--- src/rtl/noc_pkg.sv ---
// Shared NoC definitions: packet types, 32-bit router packet layout and the
// request record buffered ahead of the packetizer output stage.
package noc_pkg;

    typedef enum logic [1:0] {
        FILTER = 2'b00,
        IFMAP  = 2'b01,
        PSUM   = 2'b10,
        RSVD   = 2'b11
    } pkt_type_e;

    localparam int LAST_BIT = 31;
    localparam int TYPE_MSB = 30;
    localparam int TYPE_LSB = 29;
    localparam int DST_MSB  = 28;
    localparam int DST_LSB  = 21;
    localparam int DATA_MSB = 20;
    localparam int DATA_LSB = 13;
    localparam int SEQ_MSB  = 12;
    localparam int SEQ_LSB  = 0;
    localparam int SEQ_W    = 13;

    typedef struct packed {
        logic             last;
        pkt_type_e        ptype;
        logic [4:0]       dst_y;
        logic [2:0]       dst_x;
        logic [7:0]       data;
        logic [SEQ_W-1:0] seq;
    } noc_pkt_t;

    typedef struct packed {
        logic       last;
        pkt_type_e  ptype;
        logic [4:0] dst_y;
        logic [2:0] dst_x;
        logic [7:0] data;
    } noc_req_t;

    // Destination field is {dst_y, dst_x}, matching the router's decode.
    function automatic noc_pkt_t build_pkt(input noc_req_t r, input logic [SEQ_W-1:0] s);
        logic [31:0] p;
        p                   = '0;
        p[LAST_BIT]         = r.last;
        p[TYPE_MSB:TYPE_LSB] = r.ptype;
        p[DST_MSB:DST_LSB]  = {r.dst_y, r.dst_x};
        p[DATA_MSB:DATA_LSB] = r.data;
        p[SEQ_MSB:SEQ_LSB]  = s;
        return noc_pkt_t'(p);
    endfunction

endpackage

--- src/rtl/noc_req_fifo.sv ---
// Synchronous request FIFO; pointers carry an extra wrap bit so full and
// empty are distinguished without a separate counter.
module noc_req_fifo #(
    parameter int DW    = 19,
    parameter int DEPTH = 4
) (
    input  logic                     clk,
    input  logic                     rst_n,
    input  logic                     push,
    input  logic [DW-1:0]            wdata,
    input  logic                     pop,
    output logic [DW-1:0]            rdata,
    output logic                     full,
    output logic                     empty,
    output logic [$clog2(DEPTH):0]   level
);

    localparam int AW = $clog2(DEPTH);

    logic [DW-1:0] mem [DEPTH];
    logic [AW:0]   wptr;
    logic [AW:0]   rptr;

    always_ff @(posedge clk or negedge rst_n) begin
        if (!rst_n) begin
            wptr <= '0;
            rptr <= '0;
        end else begin
            if (push) wptr <= wptr + 1'b1;
            if (pop)  rptr <= rptr + 1'b1;
        end
    end

    always_ff @(posedge clk) begin
        if (push) mem[wptr[AW-1:0]] <= wdata;
    end

    assign rdata = mem[rptr[AW-1:0]];
    assign level = wptr - rptr;
    assign empty = (wptr == rptr);
    assign full  = (wptr[AW] != rptr[AW]) && (wptr[AW-1:0] == rptr[AW-1:0]);

endmodule

--- src/rtl/noc_packetizer.sv ---
// NoC injection packetizer: legality check, request FIFO, per-type sequence
// tags and a one-entry valid/ready output register. NOC_PKTZ_STATS_EN adds counters.
module noc_packetizer
    import noc_pkg::*;
#(
    parameter int DEPTH_R    = 21,
    parameter int DEPTH_F    = 5,
    parameter int FIFO_DEPTH = 4
) (
    input  logic                          clk,
    input  logic                          rst_n,
    input  logic                          in_valid,
    output logic                          in_ready,
    input  logic [1:0]                    in_type,
    input  logic [2:0]                    in_dst_x,
    input  logic [4:0]                    in_dst_y,
    input  logic [7:0]                    in_data,
    input  logic                          in_last,
    input  logic                          seq_clr,
    output logic                          pkt_valid,
    input  logic                          pkt_ready,
    output logic [31:0]                   pkt_data,
    output logic                          err_dst,
    input  logic                          err_clr,
    output logic [$clog2(FIFO_DEPTH):0]   fifo_level
`ifdef NOC_PKTZ_STATS_EN
    ,
    output logic [15:0]                   stat_sent,
    output logic [7:0]                    stat_drop
`endif
);

    typedef enum logic {S_EMPTY, S_FULL} state_e;

    state_e           state;
    noc_req_t         req_in;
    noc_req_t         head;
    logic             legal;
    logic             accept;
    logic             full;
    logic             empty;
    logic             load;
    logic [SEQ_W-1:0] seq_f;
    logic [SEQ_W-1:0] seq_i;
    logic [SEQ_W-1:0] seq_p;
    logic [SEQ_W-1:0] cur_seq;
    logic [SEQ_W-1:0] load_seq;

    assign in_ready = !full;
    assign accept   = in_valid && in_ready;
    assign legal    = (in_type != 2'b11) && (int'(in_dst_x) < DEPTH_F)
                      && (int'(in_dst_y) < DEPTH_R);

    assign req_in = '{last: in_last, ptype: pkt_type_e'(in_type), dst_y: in_dst_y,
                      dst_x: in_dst_x, data: in_data};

    noc_req_fifo #(
        .DW    ($bits(noc_req_t)),
        .DEPTH (FIFO_DEPTH)
    ) u_fifo (
        .clk   (clk),
        .rst_n (rst_n),
        .push  (accept && legal),
        .wdata (req_in),
        .pop   (load),
        .rdata (head),
        .full  (full),
        .empty (empty),
        .level (fifo_level)
    );

    // Reload whenever the register is free or being drained this cycle.
    assign load = !empty && (state == S_EMPTY || pkt_ready);

    always_comb begin
        cur_seq = seq_f;
        case (head.ptype)
            IFMAP:   cur_seq = seq_i;
            PSUM:    cur_seq = seq_p;
            default: cur_seq = seq_f;
        endcase
    end

    assign load_seq = seq_clr ? '0 : cur_seq;

    always_ff @(posedge clk or negedge rst_n) begin
        if (!rst_n) begin
            state     <= S_EMPTY;
            pkt_valid <= 1'b0;
            pkt_data  <= '0;
            seq_f     <= '0;
            seq_i     <= '0;
            seq_p     <= '0;
        end else begin
            if (seq_clr) begin
                seq_f <= '0;
                seq_i <= '0;
                seq_p <= '0;
            end
            // The loaded type's counter overrides the clear: it lands on 1.
            if (load) begin
                pkt_data <= build_pkt(head, load_seq);
                case (head.ptype)
                    IFMAP:   seq_i <= load_seq + SEQ_W'(1);
                    PSUM:    seq_p <= load_seq + SEQ_W'(1);
                    default: seq_f <= load_seq + SEQ_W'(1);
                endcase
            end
            case (state)
                S_EMPTY: if (load) begin
                    state     <= S_FULL;
                    pkt_valid <= 1'b1;
                end
                S_FULL: if (pkt_ready && empty) begin
                    state     <= S_EMPTY;
                    pkt_valid <= 1'b0;
                end
                default: begin
                    state     <= S_EMPTY;
                    pkt_valid <= 1'b0;
                end
            endcase
        end
    end

    always_ff @(posedge clk or negedge rst_n) begin
        if (!rst_n)                err_dst <= 1'b0;
        else if (accept && !legal) err_dst <= 1'b1;
        else if (err_clr)          err_dst <= 1'b0;
    end

`ifdef NOC_PKTZ_STATS_EN
    always_ff @(posedge clk or negedge rst_n) begin
        if (!rst_n) begin
            stat_sent <= '0;
            stat_drop <= '0;
        end else begin
            if (pkt_valid && pkt_ready && stat_sent != 16'hFFFF)
                stat_sent <= stat_sent + 16'd1;
            if (accept && !legal && stat_drop != 8'hFF)
                stat_drop <= stat_drop + 8'd1;
        end
    end
`endif

endmodule
--- config.mk ---
export PLATFORM = asap7
export DESIGN_NAME = noc_packetizer
export DESIGN_NICKNAME = d
export VERILOG_FILES = /design/src/rtl/noc_pkg.sv /design/src/rtl/noc_req_fifo.sv /design/src/rtl/noc_packetizer.sv
export SDC_FILE = /design/constraint.sdc
export NUM_CORES = 1
export LEC_CHECK = 0
export ABC_AREA = 1
export BUFFER_PORTS_ARGS = -buffer_cell BUFx2_ASAP7_75t_R
export CAP_MARGIN = 40
export CELL_PAD_IN_SITES_DETAIL_PLACEMENT = 0
export CELL_PAD_IN_SITES_GLOBAL_PLACEMENT = 2
export CORE_ASPECT_RATIO = 0.7
export CORE_MARGIN = 3
export CORE_UTILIZATION = 35
export CORNER = BC
export CTS_CLUSTER_DIAMETER = 10
export DETAILED_ROUTE_END_ITERATION = 7
export GPL_ROUTABILITY_DRIVEN = 0
export PLACE_DENSITY = 0.83
export REMOVE_ABC_BUFFERS = 1
export SYNTH_ARGS = -nofsm -noshare
export SYNTH_HDL_FRONTEND = slang
export SYNTH_SLANG_ARGS = --single-unit
--- constraint.sdc ---
# times in ps, capacitances in fF
create_clock -name clk -period 710 [get_ports clk]
set_input_delay 35.5 -clock clk [delete_from_list [all_inputs] [get_ports clk]]
set_output_delay 35.5 -clock clk [all_outputs]
set_load 1 [all_outputs]
-- After elaboration in Yosys (flattened, before gate mapping)
Memories as Yosys holds them, arrays and structs flattened.
Cells that the tools add are included.
- bits in registers: 80
- bits in latches: 0
- RAM bits: 76
- bits in read-only memories: 0
- output and inout bits: 38
- memories: 1
- add/subtract/negate cells: 4
- multipliers: 0
- div/mod/pow operators: 0
- order comparisons: 2
- equality and inequality tests: 8
- shifts and indexed selects: 0
- multiplexer cells: 21
- bitwise operators: 1
- reduce and logical (&&, ||, !) cells: 15
- memories (name ; depth ; bits a word ; rd ports ; clocked after Yosys merged registers in ; write ports ; RTL line ; source):
    u_fifo.mem ; 4 ; 19 ; 1 ; 0 ; 1 ; noc_req_fifo.sv:20 ; logic [DW-1:0] mem [DEPTH];
- operators with widths (cell ; count):
    2-to-1 mux 13 bit ; 10
    case mux 13 bit (2 select lines) ; 1
    adder 13 x 1 -> 13 bit, second input constant ; 1
    logical AND 1 bit ; 8
    2-to-1 mux 1 bit ; 8
    adder 3 x 1 -> 3 bit, second input constant ; 2
    less-than comparator 5 bit, second input constant ; 1
    != test 2 bit, second input constant ; 2
    case mux 1 bit (2 select lines) ; 2
    == test 3 bit ; 1
    logical NOT 1 bit ; 3
    less-than comparator 3 bit, second input constant ; 1
    subtractor 3 bit ; 1
    == test 2 x 1 -> 1 bit, second input constant ; 1
    == test 2 bit ; 1
    == test 2 bit, second input constant ; 1
    != test 2 x 1 -> 1 bit, second input constant ; 1
    AND reduction 2 bit ; 1
    nonzero test 2 bit ; 1
    OR reduction 2 bit ; 1
    logical OR 1 bit ; 1
    != test 1 bit ; 1
    NOT 1 bit ; 1

-- Depth between registers and ports, before layout
Gate-level depths: netlist of run 1.
- depth in word-level cells: 7
- depth in mapped cells: 15

-- Cells and area by module
Synthesis of run 1 repeated with hierarchy kept, for this count alone.
- cell total of the unflattened synthesis: 1006
- area total of the unflattened synthesis: 131.351 um^2
- modules (own cells, without submodules) (module ; instances ; cells each ; area each (um^2) ; sequential area each (um^2)):
    noc_req_fifo ; 1 ; 553 ; 69.722 ; 24.436
    noc_packetizer ; 1 ; 453 ; 61.630 ; 28.052

-- Worst setup path after synthesis of run 1
Ideal clock, no wire load.
- path type: reg2reg
- from: register u_fifo.rptr[0]
- to: register seq_f[5]
- data arrival time: 271.4 ps
- required time: 695.3 ps
- path slack: 423.9 ps
- cell stages (with the launch flop): 14
- path buffers: 1
- clock period less this slack: 286.1 ps
- cells stage by stage: DFFASRHQNx1 -> BUFx12f -> NAND2x1 -> AOI21x1 -> NOR2x2 -> XOR2x2 -> NAND2x1 -> NAND2x1 -> NAND2x2 -> NOR2x2 -> NAND2x1 -> XNOR2x2 -> NAND2x1 -> OA21x2
- word-level cells in the longest chain between the ends: 7
- ends and longest elaborated chain (what ; RTL line ; source):
    start, declared ; noc_req_fifo.sv:22 ; logic [AW:0] rptr;
    start signal, assigned ; noc_req_fifo.sv:30 ; if (pop) rptr <= rptr + 1'b1;
    memory read (4 x 19 bit) ; n/a ;
    == test 2 bit or == test 2 x 1 -> 1 bit (tied branches) ; noc_packetizer.sv:77, noc_packetizer.sv:103 ;
    case mux 13 bit (2 select lines) ; noc_packetizer.sv:77 ; case (head.ptype)
    2-to-1 mux 13 bit ; noc_packetizer.sv:84 ; assign load_seq = seq_clr ? '0 : cur_seq;
    adder 13 x 1 -> 13 bit ; noc_packetizer.sv:106 ; default: seq_f <= load_seq + SEQ_W'(1);
    2-to-1 mux 13 bit ; noc_packetizer.sv:103 ; case (head.ptype)
    2-to-1 mux 13 bit * ; noc_packetizer.sv:101 ; if (load) begin
    end signal, assigned ; noc_packetizer.sv:106 ;
    end, declared ; noc_packetizer.sv:43 ; logic [SEQ_W-1:0] seq_f;
Every way passes the cells marked *; elsewhere a longest branch is shown, timed or not.
A chain may end at the register's enable or synchronous reset.

-- Final worst setup path of run 1
- from: register u_fifo.rptr[1]
- to: register seq_p[6]
- word-level cells in the longest chain between the ends: 7
- ends and longest elaborated chain (what ; RTL line ; source):
    memory read (4 x 19 bit) ; n/a ;
    == test 2 bit or == test 2 x 1 -> 1 bit (tied branches) ; noc_packetizer.sv:77, noc_packetizer.sv:103 ;
    case mux 13 bit (2 select lines) ; noc_packetizer.sv:77 ;
    2-to-1 mux 13 bit ; noc_packetizer.sv:84 ;
    adder 13 x 1 -> 13 bit ; noc_packetizer.sv:105 ; PSUM: seq_p <= load_seq + SEQ_W'(1);
    2-to-1 mux 13 bit ; noc_packetizer.sv:103 ;
    2-to-1 mux 13 bit * ; noc_packetizer.sv:101 ;
    end signal, assigned ; noc_packetizer.sv:105 ;
    end, declared ; noc_packetizer.sv:45 ; logic [SEQ_W-1:0] seq_p;
Marks and branches as above.

==> results of run 1 <==
==> cell families after synthesis <==
| kind of cell | Yosys count | share of synthesized area |
|---|---|---|
| adders and majority gates | 1 | 0.001751 |
| other | 1 | 0.0003752 |
| DFF | 156 | 0.4502 |
| xor gates and xnor gates | 20 | 0.02764 |
| buffers and inverters | 159 | 0.07529 |
| and+or+nand+nor | 293 | 0.2391 |
| AOI/OAI and AO/OA | 233 | 0.2056 |
==> how the worst max path moves through the flow <==
stage	startpoint	to	slack (ps)	depth (start not counted)
floorplan	u_fifo.rptr[0]	seq_i[1]	243	7
global placement	u_fifo.rptr[1]	seq_p[7]	306	8
detailed placement	u_fifo.rptr[1]	seq_p[7]	301	8
CTS	u_fifo.rptr[1]	seq_p[7]	297	8
global route	u_fifo.rptr[1]	seq_p[7]	280	8
finish	u_fifo.rptr[1]	seq_p[6]	297	8
==> stage by stage <==
| step | power [W] | cell area (sq um) | setup WS (ps) | hold WS [ps] | util |
|---|---|---|---|---|---|
| final | 0.002096 | 135.0 | 297.3 | 4.245 | 0.4177 |
| after global routing | 0.002176 | 135.0 | 280.4 | 1.585 | 0.4177 |
| after CTS | 0.002113 | 135.0 | 296.9 | 1.873 | 0.4177 |
| after detailed placement | 0.001667 | 125.2 | 301.0 | 44.72 | 0.3873 |
| after global placement | 0.001655 | 124.6 | 306.3 | 44.61 | 0.3857 |
| after floorplan | 0.001491 | 116.5 | 242.6 | 18.60 | - |
==> layer usage <==
metal	vias to the layer above	share of wire	GRT usage
M7	-	0	0
M1	2959	-	-
M3	304	0.42	0.08340
M2	4235	0.47	0.1285
M5	0	0.028	0.01336
M6	0	0	0
M4	55	0.080	0.01807
==> area by class of cell <==
class                      instances  area, sq um
fill                            1634        188.2
multi-input combinational        547        55.27
sequential                       156        52.49
timing repair buffer              96        7.450
clock buffer                      23        6.794
inverter                         117        5.205
tie                               80        3.499
tap                              110        3.208
clock inverter                     9        1.064
==> worst reg2reg max path, delay by kind of cell (launching register included) <==
| family | cells | stage delay [ps] |
|---|---|---|
| AO/OA/AOI/OAI | 2 | 34 |
| flip-flops | 1 | 88 |
| buffers and inverters | 2 | 122 |
| AND/OR/NAND/NOR | 4 | 152 |
==> sequential cells by signal, indices dropped and copies added, names as in the netlist <==
name / cells
u_fifo.wptr: 3
seq_p: 13
err_dst: 1
state: 1
seq_f: 13
pkt_data: 32
seq_i: 13
u_fifo.mem: 76
pkt_valid: 1
u_fifo.rptr: 3
==> where the power goes <==
part	leakage, nW	switching [W]	internal (W)	total, W
Clock	7.49	0.000159	0.000283	0.000442
Sequential	20.1	0.0000945	0.000563	0.000658
Combinational	43.4	0.000559	0.000438	0.000997
==> cells in the final DEF (no fill, tap or decap), types with 32 or more instances in the layout <==
master	count
NOR2x1	143
AO21x1	118
INVx1	113
BUFx2	91
DFFASRHQNx1	80
TIEHIx1	80
DFFHQNx1	76
NAND2x1	58
AOI21x1	44
AND2x2	34
OA21x2	32
==> impl_metrics.json, run 1 <==
{
  "status": "finished clean",
  "area_delta_synth_final_pct": 15.78,
  "htreeDepth": 4,
  "hold_violations": 0,
  "post-route-period-util": 0.5813,
  "cts_setup_buffers": 0,
  "path_clk_slew_ps": 12,
  "postSynthCellCount": 863,
  "ys.flop_type": "DFFASRHQNx1",
  "synth_top_cell_by_area": "DFFASRHQNx1",
  "arrival_ps": 455,
  "hold_path_depth": 3,
  "max-clock-path-buffers": 2,
  "syn_avg_cell_area_sq_um": 0.1351,
  "ctsResizeCount": 0,
  "num_vias": 7553,
  "dr.pass1.iters": 3,
  "io_buffers": 62,
  "worstReg2RegStart": "u_fifo.rptr[1]",
  "crit_family": "simple AND/OR/NAND/NOR gates",
  "hold_class": "in2reg",
  "diodes": 0,
  "r2r_slack_ps": 297,
  "cts_buffers": 17,
  "rsz0062_at_grt": "false",
  "die_y_um": 21.27,
  "grt_pass1_vias": 6677,
  "fin_nets": 1041,
  "wl_m4_um": 194,
  "slowest_delay_ps": 88,
  "num_rows": 55,
  "clk_root_buffer_cell": "BUFx8",
  "r2r.worst_path.cells": 8,
  "synth_seq_cells": 156,
  "layout.cells.non_filler": 1138,
  "synth_most_common_cell": "NOR2x1",
  "routed_wl_um": 2436,
  "min_to": "u_fifo.mem[2][2]",
  "fin_setup_tns_ps": 0,
  "slew_viol_final": 0,
  "grt_pass1_wl_um": 3722,
  "ys_warn_count": 1,
  "cp_max_fo": 19,
  "track_usage": 0.04952,
  "hold_path_startpoint": "in_data[2]",
  "critical_path_class": "reg2reg",
  "cts.sinks": 156,
  "die_w_um": 27.81,
  "route.detailed.drc": 0,
  "wl_m3_um": 1019,
  "grt_start_max_net_pins": 41,
  "synth.area.top_cells": "DFFASRHQNx1, DFFHQNx1, NOR2x1, AO21x1, AOI21x1",
  "cp_cell_sequence": "INVx2 > OAI21x1 > NAND2x2 > NAND2x2 > NOR2x1 > INVx1 > AND2x2 > AOI21x1",
  "timing.fmax_mhz": 2423,
  "synth_area_sq_um": 116.6,
  "slew_headroom": 0.4973,
  "synth_cell_type_count": 34,
  "path_common_cell": "NAND2x2",
  "reg2reg_to": "seq_p[6]",
  "required_ps": 752,
  "drt-m2-wl_um": 1153,
  "ys_seq_area_frac": 0.4502,
  "cp-start-kind": "register",
  "yosysTopAreaCellShare": 0.2601,
  "via_per_inst": 6.637,
  "worst_slew_pin_slew_ps": 160.9,
  "async_reset_ff_frac": 0.5128,
  "fp.coreArea_sq_um": 323.2,
  "clock_latency_ps": 61,
  "clock_skew_ps": 6.327,
  "wire_per_inst_um": 2.141,
  "final.min_clock_period_ps": 412.7,
  "power_density_nw_per_um2": 15530,
  "grt.overflow.total": 0,
  "synthTopCellsByCount": "NOR2x1, AO21x1, INVx1",
  "slowest_stage": "DFFASRHQNx1",
  "dp.cells": 1079,
  "drive_gt1_frac": 0.2500,
  "cap_viol_max_count": 0,
  "endpoint_kind": "register",
  "critPathBufInv": 2,
  "cts_tree": "done",
  "first_iter_violations": 177,
  "initial_utilization": 0.3607,
  "power_leakage_nw": 71.01,
  "setup_viol": 0,
  "antenna_left": 0,
  "dieArea_sq_um": 591.6,
  "peakVddDrop_v": 0.005660,
  "hpwlAfterDp_um": 1681,
  "cts_hold_buffers": 27,
  "boundaryPins": 63
}
No activity file was read; power rests on OpenSTA's default activity.
==> run 2, diff against run 1 <==
--- a/config.mk
+++ b/config.mk
@@ -5,7 +5,7 @@
 export SDC_FILE = /design/constraint.sdc
 export NUM_CORES = 1
 export LEC_CHECK = 0
-export ABC_AREA = 1
+export ABC_AREA = 0
 export BUFFER_PORTS_ARGS = -buffer_cell BUFx2_ASAP7_75t_R
 export CAP_MARGIN = 40
 export CELL_PAD_IN_SITES_DETAIL_PLACEMENT = 0
@@ -17,7 +17,7 @@
 export CTS_CLUSTER_DIAMETER = 10
 export DETAILED_ROUTE_END_ITERATION = 7
 export GPL_ROUTABILITY_DRIVEN = 0
-export PLACE_DENSITY = 0.83
+export PLACE_DENSITY = 0.82
 export REMOVE_ABC_BUFFERS = 1
 export SYNTH_ARGS = -nofsm -noshare
 export SYNTH_HDL_FRONTEND = slang
==> constraint.sdc (replaced) <==
# times in ps, capacitances in fF
create_clock -name clk -period 400 [get_ports clk]
set_input_delay 20 -clock clk [delete_from_list [all_inputs] [get_ports clk]]
set_output_delay 20 -clock clk [all_outputs]
set_load 1 [all_outputs]
==> impl_metrics.json, run 2 <==
{
  "hold_violations": 0,
  "area_delta_synth_final_pct": 18.55,
  "power_leakage_nw": 77.66,
  "register_area_sq_um": 52.49,
  "power_density_nw_per_um2": 28400,
  "status": "finished clean",
  "max-clock-path-buffers": 2,
  "grt_pass1_vias": 7279,
  "critical_path_class": "reg2reg",
  "hold_ws_ps": 1.304,
  "peakVddDrop_v": 0.01231,
  "fin_nets": 1067,
  "boundaryPins": 63,
  "yosysTopAreaCellShare": 0.2562,
  "antenna_left": 0,
  "p_total_w": 0.003986,
  "route.detailed.drc": 0,
  "ctsResizeCount": 0,
  "io_buffers": 62,
  "synth_cell_type_count": 40,
  "worst_slew_pin_slew_ps": 136.9,
  "clock_latency_ps": 63,
  "ys.flop_type": "DFFASRHQNx1",
  "hpwlAfterDp_um": 1806,
  "wire_per_inst_um": 2.265,
  "ys_warn_count": 1,
  "cts_buffers": 17,
  "die_w_um": 27.98,
  "comb_power_share": 0.503,
  "min_to": "seq_i[10]",
  "diodes": 0,
  "clk_root_buffer_cell": "BUFx8",
  "drive_gt1_frac": 0.4051,
  "initial_utilization": 0.3571,
  "final.min_clock_period_ps": 380.3,
  "timing.fmax_mhz": 2630,
  "hold_path_startpoint": "seq_clr",
  "cp_max_fo": 24,
  "required_ps": 445,
  "grt.overflow.total": 0,
  "first_iter_violations": 182,
  "via_per_inst": 7.222,
  "seqPwrFrac": 0.294,
  "die_y_um": 21.39,
  "routed_wl_um": 2641,
  "num-fill-cells": 1663,
  "post-route-period-util": 0.9506,
  "synth_seq_cells": 156,
  "largest_reg_flops": 76,
  "synth_area_sq_um": 118.4,
  "swShare": 0.3660,
  "cp-start-kind": "register",
  "cts_tree": "done",
  "arrival_ps": 425,
  "grt_start_max_net_pins": 57,
  "r2r_slack_ps": 20,
  "cap_viol_max_count": 0,
  "hold_path_depth": 4,
  "hold_class": "in2reg",
  "r2r.worst_path.cells": 8,
  "multi_input_area_sq_um": 57.33,
  "num_rows": 56,
  "path_clk_slew_ps": 12,
  "grt_pass1_wl_um": 4041,
  "pwr-share-clk": 0.203,
  "worstReg2RegStart": "u_fifo.rptr[0]",
  "num_vias": 8421,
  "dieArea_sq_um": 598.5,
  "slew_viol_final": 0,
  "postSynthCellCount": 851,
  "reg2reg_to": "seq_f[9]",
  "rsz0062_at_grt": "false",
  "htreeDepth": 4,
  "synthTopCellsByCount": "NAND2x1, OA21x2, INVx1",
  "synth.area.top_cells": "DFFASRHQNx1, DFFHQNx1, OA21x2, NAND2x1, OA211x2",
  "slew_headroom": 0.5723,
  "ys_seq_area_frac": 0.4433,
  "fp.coreArea_sq_um": 331.5,
  "final_cell_mix": "NAND2x1, OA21x2, BUFx2",
  "synth_top_cell_by_area": "DFFASRHQNx1",
  "async_reset_ff_frac": 0.5128,
  "track_usage": 0.05298,
  "cts.sinks": 156,
  "p_int_w": 0.002527,
  "dr.pass1.iters": 4,
  "setup_viol": 0,
  "syn_avg_cell_area_sq_um": 0.1391,
  "p_sw_w": 0.001459,
  "clock_skew_ps": 7.591,
  "endpoint_kind": "register"
}
==> run 2: cells by family (layout without fill, tap and decap cells) <==
kind of cell,Yosys count,in the layout,synth area share
AO/OA/AOI/OAI,271,271,0.2619
XOR/XNOR,15,15,0.02044
flip-flops,156,156,0.4433
adder cells (fa/ha/maj),1,1,0.001724
AND/OR/NAND/NOR,262,262,0.2001
other,1,80,0.0003695
buffers and inverters,145,269,0.07204
==> run 2: metal layers <==
| layer | routed length, um | share of wire | up-vias | GRT usage |
|---|---|---|---|---|
| M5 | 102 | 0.039 | 2 | 0.01780 |
| M1 | - | - | 3186 | - |
| M3 | 1098 | 0.42 | 378 | 0.08779 |
| M2 | 1258 | 0.48 | 4777 | 0.1367 |
| M4 | 181 | 0.069 | 78 | 0.01800 |
| M7 | 0 | 0 | - | 0 |
| M6 | 0 | 0 | 0 | 0 |
==> run 2: worst max-delay path, cell delays in order (launching register included) <==
cell and delay [ps]:
DFFASRHQNx1 72, INVx1 35, AO211x2 40, AND2x2 36
AND4x1 26, AO221x1 26, AND5x2 58, AND5x1 39
AO221x1 16
==> run 2: how the worst max path moves through the flow <==
stage,slack [ps],startpoint,endpoint,cells past startpoint
after floorplan,-120,u_fifo.rptr[1],seq_p[9],8
after global placement,29,u_fifo.rptr[0],seq_f[11],8
after detailed placement,27,u_fifo.rptr[0],seq_p[11],8
after CTS,24,u_fifo.rptr[0],seq_p[11],8
after global routing,7,u_fifo.rptr[0],seq_f[11],8
final,20,u_fifo.rptr[0],seq_f[9],8
==> run 2: cell type report <==
class                           count  share of cell area
Timing Repair Buffer              153             0.08498
Tap cell                          112             0.02327
Inverter                           84             0.02649
Clock inverter                      9            0.007688
Clock buffer                       23             0.05018
Multi-Input combinational cell    549              0.4085
Tie cell                           80             0.02493
Sequential cell                   156              0.3740
==> run 2: through the flow <==
stage	setup WS, ps	setup TNS (ps)	cell area [sq um]	util	cells
2_1_floorplan	-120.4	-9984	117.0	-	869
3_3_place_gp	29.10	0	127.1	0.3834	1067
3_5_place_dp	26.71	0	127.4	0.3844	1068
4_1_cts	23.88	0	140.3	0.4232	1165
5_1_grt	6.521	0	140.3	0.4234	1166
6_report	19.75	0	140.3	0.4234	1166
==> run 2: power groups by stage <==
stage | registers [W] | clock network [W] | logic (W)
final | 0.00117 | 0.000810 | 0.00200
after global routing | 0.00119 | 0.000841 | 0.00210
after CTS | 0.00117 | 0.000817 | 0.00201
after detailed placement | 0.00119 | 0 | 0.00198
after global placement | 0.00119 | 0 | 0.00196
after floorplan | 0.00121 | 0 | 0.00161
==> run 2: repair_timing <==
action,CTS,global route
hold buffers,65,1
setup buffers,0,0
endpoints found under the hold margin,116,3
setup endpoints to repair,0,0
==> run 3, diff against run 2 <==
--- a/config.mk
+++ b/config.mk
@@ -17,7 +17,7 @@
 export CTS_CLUSTER_DIAMETER = 10
 export DETAILED_ROUTE_END_ITERATION = 7
 export GPL_ROUTABILITY_DRIVEN = 0
-export PLACE_DENSITY = 0.82
+export PLACE_DENSITY_LB_ADDON = 0.15
 export REMOVE_ABC_BUFFERS = 1
 export SYNTH_ARGS = -nofsm -noshare
 export SYNTH_HDL_FRONTEND = slang
==> impl_metrics.json, run 3 (synthesized netlist as in run 2, its figures left out) <==
{
  "wire_per_inst_um": 2.409,
  "htreeDepth": 4,
  "power_density_nw_per_um2": 28550,
  "slew_viol_final": 0,
  "max-clock-path-buffers": 2,
  "clk_root_buffer_cell": "BUFx8",
  "boundaryPins": 63,
  "required_ps": 452,
  "die_y_um": 21.39,
  "p_sw_w": 0.001461,
  "via_per_inst": 7.182,
  "num_vias": 8374,
  "area_delta_synth_final_pct": 18.58,
  "cts_tree": "done",
  "hpwlAfterDp_um": 1917,
  "worstReg2RegStart": "u_fifo.rptr[1]",
  "diodes": 0,
  "grt_pass1_vias": 7255,
  "critical_path_class": "reg2reg",
  "cts.sinks": 156,
  "clock_latency_ps": 61,
  "hold_class": "in2async",
  "path_clk_slew_ps": 10,
  "power_leakage_nw": 78.05,
  "fp.coreArea_sq_um": 331.5,
  "final_cell_mix": "NAND2x1, OA21x2, BUFx2",
  "drt-m2-wl_um": 1360,
  "initial_utilization": 0.3571,
  "status": "finished clean",
  "cts_buffers": 17,
  "io_buffers": 62,
  "cp_max_fo": 24,
  "worst_slew_pin_slew_ps": 147.5,
  "antenna_left": 0,
  "grt_start_max_net_pins": 49,
  "wl_m3_um": 1165,
  "cts_setup_buffers": 0,
  "hold_violations": 0,
  "route.detailed.drc": 0,
  "final.min_clock_period_ps": 364.5,
  "die_w_um": 27.98,
  "p_int_w": 0.002547,
  "track_usage": 0.05610,
  "fin_nets": 1067,
  "grt_pass1_wl_um": 4221,
  "endpoint_kind": "register",
  "first_iter_violations": 169,
  "routed_wl_um": 2809,
  "layout.cells.non_filler": 1166,
  "arrival_ps": 416,
  "drive_gt1_frac": 0.4051,
  "dp.cells": 1069,
  "num_rows": 56,
  "cap_viol_max_count": 0,
  "seqPwrFrac": 0.291,
  "cp-startpoint": "u_fifo.rptr[1]",
  "peakVddDrop_v": 0.009928,
  "cp-start-kind": "register",
  "clock_skew_ps": 6.465,
  "rsz0062_at_grt": "false",
  "dr.pass1.iters": 4,
  "setup_viol": 0,
  "swShare": 0.3645,
  "comb_power_share": 0.503,
  "largest_reg_flops": 76,
  "dieArea_sq_um": 598.5,
  "post-route-period-util": 0.9112,
  "grt.overflow.total": 0,
  "num-fill-cells": 1689,
  "timing.fmax_mhz": 2744,
  "slew_headroom": 0.5390,
  "wl_m4_um": 204,
  "hold_ws_ps": 3.186,
  "pwr-share-clk": 0.206
}
## run 3: worst max-delay path: stages (launching register included)
cell and delay [ps]:
DFFASRHQNx1 61, INVx4 19, AOI211x1 37, OA211x2 43
NOR2x1 18, AO221x1 32, AND5x2 58, NAND3x1 34
AO221x2 35
## run 3: metrics by stage
| stage | setup slack [ps] | TNS (ps) | instance area (sq um) | power (W) | util |
|---|---|---|---|---|---|
| after global routing | 24.41 | 0 | 140.4 | 0.004158 | 0.4235 |
| after global placement | 49.52 | 0 | 127.3 | 0.003177 | 0.3841 |
| after detailed placement | 46.67 | 0 | 127.3 | 0.003177 | 0.3841 |
| after floorplan | -120.4 | -9984 | 117.0 | 0.002823 | - |
| final | 35.54 | 0 | 140.4 | 0.004007 | 0.4235 |
| after CTS | 42.85 | 0 | 139.9 | 0.004033 | 0.4221 |
## run 3: area by class of cell
cell class	count	area, sq um	area share
clock inverter	5	0.4082	0.002908
clock buffer	27	7.669	0.05463
timing repair buffer	153	12.01	0.08557
inverter	84	3.718	0.02648
multi-input combinational	549	57.33	0.4083
sequential	156	52.49	0.3739
tap	112	3.266	0.02326
tie	80	3.499	0.02492
## run 3: worst paths after layout
kind | end | slack (ps) | cells after the start
min in group clk | u_fifo.mem[1][7] | 4 | 4
worst max-delay path | seq_f[11] | 36 | 8
worst min-delay path | seq_i[8] | 3 | 4
worst max register to register | seq_f[11] | 36 | 8
worst min register to register | u_fifo.mem[3][15] | 45 | 2
max in group asynchronous | pkt_data[0] | 325 | 5
## run 3: power groups by stage
stage          Clock [W]  Combinational [W]  Sequential (W)
2_1_floorplan          0            0.00161         0.00121
3_3_place_gp           0            0.00199         0.00118
3_5_place_dp           0            0.00200         0.00118
4_1_cts         0.000834            0.00203         0.00117
5_1_grt         0.000852            0.00213         0.00118
6_report        0.000824            0.00202         0.00117
## run 3: what timing repair did
| action | 4_1_cts | 5_1_grt |
|---|---|---|
| hold buffers | 62 | 2 |
| gates resized for setup | 0 | 0 |
| hold endpoints to repair | 89 | 19 |
## run 3: routing by layer
metal  vias up  track usage
M1        3184            -
M2        4815       0.1455
M3         319      0.09406
M4          54      0.02091
M5           2      0.01467
M6           0            0
M7           -            0
